$ cat src/rtl/jtcps1_sndlatch_if.sv
`default_nettype none
// ============================================================================
// Module   : jtcps1_sndlatch_if
// Brief    : Main-CPU write bus and sound-side latch signals of the CPS1
//            sound command latch block.
// Revision : 1.0 - initial release
// ============================================================================
interface jtcps1_sndlatch_if;
    logic       main_cs;
    logic       main_rnw;
    logic [1:0] main_dsn;
    logic [2:0] main_addr;
    logic [7:0] main_din;
    logic       snd_rd0;
    logic [7:0] snd_latch0;
    logic [7:0] snd_latch1;
    logic       pending;
    logic       full;
    logic       ovf;

    modport master (
        output main_cs, main_rnw, main_dsn, main_addr, main_din, snd_rd0,
        input  snd_latch0, snd_latch1, pending, full, ovf
    );

    modport slave (
        input  main_cs, main_rnw, main_dsn, main_addr, main_din, snd_rd0,
        output snd_latch0, snd_latch1, pending, full, ovf
    );
endinterface
`default_nettype wire

$ cat src/rtl/jtcps1_sndlatch.sv
`default_nettype none
// ============================================================================
// Module   : jtcps1_sndlatch
// Brief    : 68000-side writer for the CPS1 sound latches; latch 0 is queued
//            in a small FIFO, latch 1 is a plain register.
// Revision : 1.0 - initial release
// ============================================================================
module jtcps1_sndlatch #(
    parameter int AW = 3
) (
    input  wire logic         clk,
    input  wire logic         rst_n,
    jtcps1_sndlatch_if.slave  bus
);

    localparam int            c_depth    = 1 << AW;
    localparam logic [AW:0]   c_cnt_zero = '0;
    localparam logic [AW:0]   c_cnt_one  = (AW+1)'(1);
    localparam logic [AW:0]   c_cnt_full = (AW+1)'(c_depth);
    localparam logic [AW-1:0] c_ptr_one  = AW'(1);
    localparam logic [2:0]    c_addr_l0  = 3'b000;
    localparam logic [2:0]    c_addr_l1  = 3'b100;

    logic          r_wr_l;
    logic          r_rd_l;
    logic [AW:0]   r_count;
    logic [AW-1:0] r_rd_ptr;
    logic [AW-1:0] r_wr_ptr;
    logic [7:0]    r_mem [c_depth];
    logic [7:0]    r_latch0;
    logic [7:0]    r_latch1;
    logic          r_pending;
    logic          r_full;
    logic          r_ovf;

    logic          w_wr;
    logic          w_wr_edge;
    logic          w_push_req;
    logic          w_l1_write;
    logic          w_pop;
    logic          w_push;
    logic          w_drop;
    logic [AW:0]   w_count_nxt;
    logic [AW-1:0] w_rd_ptr_inc;
    logic [7:0]    w_latch0_nxt;
    logic          w_unused_dsn1;

    // Only the low byte lane carries latch data; the upper strobe is ignored.
    assign w_unused_dsn1 = bus.main_dsn[1];

    always_comb begin
        w_wr         = bus.main_cs & ~bus.main_rnw & ~bus.main_dsn[0];
        w_wr_edge    = w_wr & ~r_wr_l;
        w_push_req   = w_wr_edge & (bus.main_addr == c_addr_l0);
        w_l1_write   = w_wr_edge & (bus.main_addr == c_addr_l1);
        w_pop        = r_rd_l & ~bus.snd_rd0 & (r_count != c_cnt_zero);
        // A pop in the same cycle frees the slot the push needs when full.
        w_push       = w_push_req & ((r_count != c_cnt_full) | w_pop);
        w_drop       = w_push_req & (r_count == c_cnt_full) & ~w_pop;
        w_rd_ptr_inc = r_rd_ptr + c_ptr_one;
    end

    always_comb begin
        w_count_nxt = r_count;
        case ({w_push, w_pop})
            2'b10:   w_count_nxt = r_count + c_cnt_one;
            2'b01:   w_count_nxt = r_count - c_cnt_one;
            default: w_count_nxt = r_count;
        endcase
    end

    // The head register keeps its last value when the queue drains,
    // mimicking a real latch that the Z80 may read again.
    always_comb begin
        w_latch0_nxt = r_latch0;
        if (w_push && ((r_count == c_cnt_zero) ||
                       (w_pop && (r_count == c_cnt_one)))) begin
            w_latch0_nxt = bus.main_din;
        end else if (w_pop && (r_count > c_cnt_one)) begin
            w_latch0_nxt = r_mem[w_rd_ptr_inc];
        end
    end

    always_ff @(posedge clk or negedge rst_n) begin
        if (!rst_n) begin
            r_wr_l    <= 1'b0;
            r_rd_l    <= 1'b0;
            r_count   <= c_cnt_zero;
            r_rd_ptr  <= '0;
            r_wr_ptr  <= '0;
            r_latch0  <= 8'hFF;
            r_latch1  <= 8'h00;
            r_pending <= 1'b0;
            r_full    <= 1'b0;
            r_ovf     <= 1'b0;
        end else begin
            r_wr_l    <= w_wr;
            r_rd_l    <= bus.snd_rd0;
            r_count   <= w_count_nxt;
            r_latch0  <= w_latch0_nxt;
            r_pending <= (w_count_nxt != c_cnt_zero);
            r_full    <= (w_count_nxt == c_cnt_full);
            if (w_push) begin
                r_wr_ptr <= r_wr_ptr + c_ptr_one;
            end
            if (w_pop) begin
                r_rd_ptr <= w_rd_ptr_inc;
            end
            if (w_l1_write) begin
                r_latch1 <= bus.main_din;
            end
            if (w_drop) begin
                r_ovf <= 1'b1;
            end
        end
    end

    // Storage needs no reset: only slots covered by the count are ever read.
    always_ff @(posedge clk) begin
        if (w_push) begin
            r_mem[r_wr_ptr] <= bus.main_din;
        end
    end

    assign bus.snd_latch0 = r_latch0;
    assign bus.snd_latch1 = r_latch1;
    assign bus.pending    = r_pending;
    assign bus.full       = r_full;
    assign bus.ovf        = r_ovf;

endmodule
`default_nettype wire

$ cat src/flat_wrapper.sv
// flat-port wrapper written by rule: the top's interface ports become plain ports
module jtcps1_sndlatch_flat 
#(
    parameter int AW = 3
)
  (clk, rst_n, bus_main_cs, bus_main_rnw, bus_main_dsn, bus_main_addr, bus_main_din, bus_snd_rd0, bus_snd_latch0, bus_snd_latch1, bus_pending, bus_full, bus_ovf);
  jtcps1_sndlatch_if bus_i ();
  input  wire logic clk;
  input  wire logic rst_n;
  input wire logic [$bits(bus_i.main_cs)-1:0] bus_main_cs;
  input wire logic [$bits(bus_i.main_rnw)-1:0] bus_main_rnw;
  input wire logic [$bits(bus_i.main_dsn)-1:0] bus_main_dsn;
  input wire logic [$bits(bus_i.main_addr)-1:0] bus_main_addr;
  input wire logic [$bits(bus_i.main_din)-1:0] bus_main_din;
  input wire logic [$bits(bus_i.snd_rd0)-1:0] bus_snd_rd0;
  output wire logic [$bits(bus_i.snd_latch0)-1:0] bus_snd_latch0;
  output wire logic [$bits(bus_i.snd_latch1)-1:0] bus_snd_latch1;
  output wire logic [$bits(bus_i.pending)-1:0] bus_pending;
  output wire logic [$bits(bus_i.full)-1:0] bus_full;
  output wire logic [$bits(bus_i.ovf)-1:0] bus_ovf;
  assign bus_i.main_cs = bus_main_cs;
  assign bus_i.main_rnw = bus_main_rnw;
  assign bus_i.main_dsn = bus_main_dsn;
  assign bus_i.main_addr = bus_main_addr;
  assign bus_i.main_din = bus_main_din;
  assign bus_i.snd_rd0 = bus_snd_rd0;
  assign bus_snd_latch0 = bus_i.snd_latch0;
  assign bus_snd_latch1 = bus_i.snd_latch1;
  assign bus_pending = bus_i.pending;
  assign bus_full = bus_i.full;
  assign bus_ovf = bus_i.ovf;
  jtcps1_sndlatch #(.AW(AW)) u_core (.clk(clk), .rst_n(rst_n), .bus(bus_i));
endmodule
$ cat config.mk
export PLATFORM = ihp-sg13g2
export DESIGN_NAME = jtcps1_sndlatch_flat
export DESIGN_NICKNAME = d
export VERILOG_FILES = /design/src/rtl/jtcps1_sndlatch_if.sv /design/src/rtl/jtcps1_sndlatch.sv /design/src/flat_wrapper.sv
export SDC_FILE = /design/constraint.sdc
export NUM_CORES = 1
export LEC_CHECK = 0
export ABC_AREA = 1
export BUFFER_PORTS_ARGS = -buffer_cell sg13g2_buf_2
export CAP_MARGIN = 15
export CORE_MARGIN = 35
export CORE_UTILIZATION = 45
export DETAILED_ROUTE_END_ITERATION = 10
export HOLD_SLACK_MARGIN = 0.1
export SYNTH_ARGS = -nofsm -noshare
export SYNTH_HDL_FRONTEND = slang
export SYNTH_SLANG_ARGS = --single-unit
$ cat constraint.sdc
create_clock -name clk -period 1.98 [get_ports clk]
set_input_delay 0.198 -clock clk [delete_from_list [all_inputs] [get_ports clk]]
set_output_delay 0.198 -clock clk [all_outputs]
set_load 0.02 [all_outputs]
==> metrics.md, run 1 <==
| Metric | Value |
|---|---|
| Status | finished with violations |
| Failing checks | max-fanout violations |
| Cell Area, Synth | 8080 um^2 |
| Filler cells | 949 |
| CP Launch Type | input port |
| Register area | 4650 um^2 |
| # diodes | 0 |
| Drt total wl | 15.1 mm |
| Metal3 Usage GRT | 8.80% |
| Initial antenna violation count | 0 |
| Clk network pwr share | 20.1% |
| Clock transition at path regs | 0.04 ns |
| Pin count of the biggest net entering global routing | 17 |
| Die height | 204 um |
| H-tree Lvls | 4 |
| Die area | 41600 um^2 |
| Register bit total from synthesis | 95 |
| Vias in the first global route | 3714 |
| Core Area | 17200 um^2 |
| Switching share of total power | 24.9% |
| Sequential Power Share | 58.5% |
| Row cnt | 34 |
| Largest family of logic cells by synthesized area | simple AND/OR/NAND/NOR gates |
| Metal2 Use GR | 11.1% |
| Tot GR Track Use | 4.92% |
| Compound-Gate Fraction of Synth Area | 13.4% |
| Setup ws final | 0.335 ns |
| Worst path required time | 2.18 ns |
| Leak | 535 nW |
| First DRT Iteration DRCs | 185 |
| Wire length per cell | 23.8 um |
| RePlAce Congestion | 0.517 |
| Worst slack, placed | 0.346 ns |
| Final instance count without filler cells | 636 |
| Distinct cells, synth | 28 |
| Total gr overflow | 0 |
| CTS Buffer Depth | 2 |
| Sw Pwr | 1.32 mW |
| Dpl cells | 610 |
| Max VDD drop | 18.3 mV |
| Minimum clock period | 1.64 ns |
| IO Pins | 37 |
| Busiest layer in global routing | Metal2 |
| Reported max-cap violation count | 0 |
| Fin. Hold Viols | 0 |
| Crit-path max FO | 8 |
| Internal power | 3.99 mW |
| # Taps | 0 |
| Final Cycle Share | 83.1% |
| Pwr Density | 564 nW/um^2 |
| Syn Area/Cell | 16.4 um^2 |
| Share of cells above drive strength 1 | 11.0% |
| Post-synthesis sequential area ratio | 57.6% |
| Metal4 usage in global routing | 0% |
| Final net count | 655 |
| Vias per inst | 5.74 |
| Routed Antenna Nets | 0 |
| Unrepaired setup endpoints after global routing | no |
| Die W | 204 um |
| Area share of xor/xnor cells in the synthesized design | 0.898% |
| Residual DRC count | 0 |
| Max-slew violations | 0 |
| Setup_tns | 0 ns |
| HP Class | input port to async pin |
| Via count | 3649 |
| Multi-input logic area | 2900 um^2 |
| HPWL after DPL | 11.8 mm |
| CP endpoint kind | register |
| Worst skew pair latency | 0.34 ns |
| Fmax | 608 MHz |
| Hold WS | 0.111 ns |
| Critical Path AT | 1.85 ns |
| Multiplexer area fraction after synthesis | 0% |
| Slew margin rel. | 82.9% |
| Clock Skew | 0.00626 ns |
| Tightest Pin Transition | 0.430 ns |
| Cells after synthesis | 493 |
| First-pass GRT wire length | 23.8 mm |
| Max-fanout violation count | 1 |
| DRT Pass-1 Iters | 4 |
| Top FF cell, synth | dfrbpq_1 |
| Combinational share of power | 21.4% |
| Simple-gate share of the synthesized area | 21.5% |
| Setup Crit Path Kind | input port to register |
| Final setup viols | 0 |
| IO buf count | 35 |
| CTS tree | built |
| Syn-to-layout area delta | 16.5% |
| Root Buffer | buf_4 |
| Yosys warns | 1 |
| CTS Buf Count | 17 |
| Initial Util | 46.9% |
| Clock Sinks | 95 |
| CTS resizes | 0 |
-- critical path: stages --
cell and delay, ns:
dlygate4sd3_1 0.36, buf_2 0.08, nand2b_2 0.10, nor3_2 0.17, nand2_2 0.14, nor2_1 0.13, nand3_1 0.37, buf_1 0.21
o21ai_1 0.10
-- worst paths after layout --
check / from / to / slack, ns / cells past startpoint
worst max-delay path: bus_main_dsn[0] / u_core.r_mem[0][3] / 0.34 / 9
worst min-delay path: rst_n / u_core.bus.full / 0.11 / 1
worst max register to register: u_core.r_wr_l / u_core.r_mem[0][3] / 0.45 / 8
worst min register to register: u_core.bus.ovf / u_core.bus.ovf / 0.28 / 1
max in group asynchronous: rst_n / u_core.bus.snd_latch0[0] / 1.58 / 2
min in group clk: bus_main_din[7] / u_core.bus.snd_latch1[7] / 0.14 / 3
-- flip-flops by register name, summed over array words and instances (netlist names) --
register / cells
u_core.bus.full: 1
u_core.bus.ovf: 1
u_core.bus.pending: 1
u_core.bus.snd_latch0: 8
u_core.bus.snd_latch1: 8
u_core.r_count: 4
u_core.r_mem: 64
u_core.r_rd_l: 1
u_core.r_rd_ptr: 3
u_core.r_wr_l: 1
u_core.r_wr_ptr: 3
-- routing by layer --
| metal | routed length (um) | up-vias |
|---|---|---|
| Metal2 | 7480 | 1648 |
| Metal4 | 324 | 0 |
| Metal1 | - | 1944 |
| Metal3 | 7330 | 57 |
| Metal5 | 0 | - |
-- timing repair --
action / CTS / global route
hold endpoints to repair: 10 / 0
setup buffers: 0 / 0
hold buffers: 8 / 0
-- power groups by stage --
stage          combinational (mW)  clock [mW]  sequential, mW
6_report                     1.14        1.07            3.11
5_1_grt                      1.29        1.16            3.13
4_1_cts                      1.15        1.10            3.10
3_5_place_dp                 1.13           0            3.13
3_3_place_gp                 1.11           0            3.13
2_1_floorplan               0.714           0            3.12
-- cell usage after synthesis, types with 4 or more instances --
library cell / count / area share, %
a22oi_1: 22 / 3.0
nor2b_1: 13 / 1.5
xnor2_1: 5 / 0.90
nor2_2: 4 / 0.54
inv_1: 41 / 2.8
buf_8: 4 / 1.2
nand2_2: 7 / 0.94
nor3_1: 6 / 0.67
o21ai_1: 82 / 9.2
nand3_1: 33 / 3.7
nor2_1: 19 / 1.7
buf_4: 5 / 0.90
nand2_1: 115 / 10
dfrbpq_1: 95 / 58
buf_1: 7 / 0.63
a21oi_1: 10 / 1.1
buf_2: 5 / 0.56
-- stage by stage --
step                      power (mW)  cell area, um^2  utilization, %
after floorplan                 3.84             8540               -
after global placement          4.23             8880            51.6
after detailed placement        4.26             8880            51.6
after CTS                       5.35             9410            54.7
after global routing            5.58             9410            54.7
final                           5.31             9410            54.7
-- cell type report --
cell class | count | area share, %
inverter | 45 | 2.76
sequential | 95 | 49.5
tie | 64 | 4.94
timing repair buffer | 83 | 7.85
multi-input combinational | 331 | 30.8
clock buffer | 17 | 4.17
clock inverter | 1 | 0.0578
-- cell usage in the layout, fill, tap and decap left out, drive strengths merged --
master,count
a22oi,22
nor2b,13
inv,46
dfrbpq,95
tiehi,64
nand3,33
nand2,122
nor3,8
nand2b,4
a21oi,10
and4,2
dlygate4sd3,8
nor4,2
o21ai,82
buf,92
xnor2,5
nand4,2
nor2,23
a21o,1
and3,2
-- cells by family after synthesis --
logic type                count (synthesis)
DFF                                      95
AOI/OAI and AO/OA                       115
other                                     1
buffers and inverters                    66
xor gates and xnor gates                  5
and+or+nand+nor                         211
Note: power is estimated with default switching activity, not from simulation.
==> run 2: changes to the inputs <==
--- a/config.mk
+++ b/config.mk
@@ -12,6 +12,7 @@
 export CORE_UTILIZATION = 45
 export DETAILED_ROUTE_END_ITERATION = 10
 export HOLD_SLACK_MARGIN = 0.1
+export PLACE_DENSITY = 0.67
 export SYNTH_ARGS = -nofsm -noshare
 export SYNTH_HDL_FRONTEND = slang
 export SYNTH_SLANG_ARGS = --single-unit
==> constraint.sdc (replaced) <==
create_clock -name clk -period 1.4 [get_ports clk]
set_input_delay 0.14 -clock clk [delete_from_list [all_inputs] [get_ports clk]]
set_output_delay 0.14 -clock clk [all_outputs]
set_load 0.02 [all_outputs]
==> metrics.md, run 2 (synthesis gave the netlist of run 1 again) <==
| Metric | Value |
|---|---|
| Vias in the first global route | 3752 (+1.0%) |
| Metal3 WL post-DR | 7.04 mm (-3.9%) |
| Slew margin rel. | 86.4% (+3.5 points) |
| Largest Register | u_core.r_mem |
| # Taps | 0 (unchanged) |
| Row cnt | 34 (unchanged) |
| Wire length per cell | 23.3 um (-2.1%) |
| Die W | 204 um (unchanged) |
| Fmax | 754 MHz |
| CP Launch Type | input port |
| Max FFs per register | 64 (unchanged) |
| Vias per inst | 5.60 (-2.4%) |
| Root Buffer | buf_4 |
| RePlAce Congestion | 0.512 (-1.1%) |
| Fin. Hold Viols | 0 (unchanged) |
| IO buf count | 35 (unchanged) |
| CTS Buffer Depth | 2 (unchanged) |
| Final setup viols | 0 (unchanged) |
| Worst path required time | 1.62 ns (-0.56 ns) |
| Final Cycle Share | 94.8% |
| Crit-path max FO | 5 (-3) |
| Register area | 4650 um^2 (unchanged) |
| Failing checks | max-fanout violations |
| Initial antenna violation count | 0 (unchanged) |
| Multi-input logic area | 2900 um^2 (+0.25%) |
| Most frequent cells in the layout | nand2_1, dfrbpq_1, o21ai_1 |
| Share of cells above drive strength 1 | 13.4% (+2.4 points) |
| CP endpoint kind | register |
| Status | finished with violations |
| Worst path top cell family by delay | buffers and inverters |
| Final net count | 675 (+3.1%) |
| Pwr Density | 785 nW/um^2 (+39%) |
| Hold WS | 0.117 ns (+0.00651 ns) |
| Minimum clock period | 1.33 ns |
| Clock Sinks | 95 (unchanged) |
| Total gr overflow | 0 (unchanged) |
| Tot GR Track Use | 4.90% (-0.018 points) |
| First-pass GRT wire length | 23.6 mm (-0.54%) |
| Highest metal used | Metal4 |
| Max VDD drop | 11.7 mV (-36%) |
| Via count | 3673 (+0.66%) |
| Residual DRC count | 0 (unchanged) |
| Post-layout util | 56.3% (+1.6 points) |
| Tightest Pin Transition | 0.341 ns (-0.0887 ns) |
| Clock transition at path regs | 0.04 ns (about the same) |
| HP Class | input port to register |
| Max-fanout violation count | 1 (unchanged) |
| DRT Pass-1 Iters | 4 (unchanged) |
| DR WL Metal4 | 207 um (-36%) |
| Die area | 41600 um^2 (unchanged) |
| HPWL after DPL | 11.8 mm (+0.15%) |
| Wl on Metal2 | 8.03 mm (+7.4%) |
| H-tree Lvls | 4 (unchanged) |
| Leak | 517 nW (-3.4%) |
| Core Area | 17200 um^2 (unchanged) |
| Buffer and inverter count on the worst path | 4 (+1) |
| CTS Buf Count | 17 (unchanged) |
| Critical Path AT | 1.55 ns (-0.30 ns) |
| Slowest CP cell | dlygate4sd3_1 |
| First DRT Iteration DRCs | 120 (-35%) |
| Syn-to-layout area delta | 19.9% |
| Most common cell after layout, fill and taps aside | nand2_1 |
| IO Pins | 37 (unchanged) |
| # diodes | 0 (unchanged) |
| Initial Util | 46.9% (unchanged) |
| Drt total wl | 15.3 mm (+0.97%) |
| Routed Antenna Nets | 0 (unchanged) |
| CTS tree | built |
| Pin count of the biggest net entering global routing | 17 (unchanged) |
| Die height | 204 um (unchanged) |
| Worst skew pair latency | 0.34 ns (about the same) |
| CP max stage delay | 0.37 ns (about the same) |
| Max-slew violations | 0 (unchanged) |
| Reported max-cap violation count | 0 (unchanged) |
| Clock Skew | 0.00437 ns (-0.00189 ns) |
| Critical Path, Cell by Cell | dlygate4sd3_1 -> buf_2 -> nor3_2 -> nand3_1 -> buf_2 -> nand2_1 -> o21ai_1 -> dlygate4sd3_1 |
| Filler cells | 952 (+0.32%) |
| Setup Crit Path Kind | input port to register |
[run 2: cell type report]
type                       count  area share (%)
clock inverter                 1          0.0562
tie                           64            4.80
clock buffer                  17            4.05
timing repair buffer         103            10.4
multi-input combinational    331            30.0
inverter                      45            2.68
sequential                    95            48.1
[run 2: final timing paths]
check                      slack (ns)          startpoint                  endpoint  depth (start not counted)
setup / recovery                 0.07     bus_main_dsn[0]  u_core.bus.snd_latch1[1]                          8
hold reg to reg                  0.29  u_core.r_mem[4][2]        u_core.r_mem[4][2]                          2
setup reg to reg                 0.11   u_core.r_count[1]        u_core.r_mem[0][4]                         10
hold / removal                   0.12     bus_main_din[4]  u_core.bus.snd_latch1[4]                          3
max in group asynchronous        0.69               rst_n        u_core.r_wr_ptr[0]                          3
min in group asynchronous        0.41               rst_n  u_core.bus.snd_latch0[3]                          2
[run 2: where the power goes]
group | switching (mW) | internal, mW
Combinational | 1.10 | 0.601
Clock | 0.659 | 0.864
Sequential | 0.157 | 4.22
Total | 1.91 | 5.69
[run 2: worst reg2reg max path, stage by stage (launching register included)]
cell      delay, ns
dfrbpq_1       0.22
nor2_2         0.08
nand2_1        0.05
inv_1          0.05
nand2_2        0.06
nand2_2        0.11
nor2_1         0.13
nand3_1        0.17
buf_1          0.17
nand2_1        0.06
o21ai_1        0.05
[run 2: routing by layer]
metal   global-route usage [%]  vias to the layer above
Metal1                       -                     1972
Metal5                       0                        -
Metal4                       0                        0
Metal2                    11.6                     1657
Metal3                    8.35                       44
[run 2: metrics by stage]
stage               instance area, um^2  power [mW]  std cells  worst slack [ns]  TNS [ns]
floorplan                          8540        5.43        556             0.304         0
global placement                   9010        6.03        621             0.103         0
detailed placement                 9010        6.08        621            0.0731         0
CTS                                9620        7.63        652            0.0426         0
global route                       9690        7.97        656          -0.00237  -0.00237
finish                             9690        7.60        656            0.0734         0
[run 2: repair_timing]
item	4_1_cts	5_1_grt
setup buffers	0	4
resized for setup	0	8
hold buffers	13	0
endpoints found under the setup margin	0	38
hold endpoints to repair	18	0
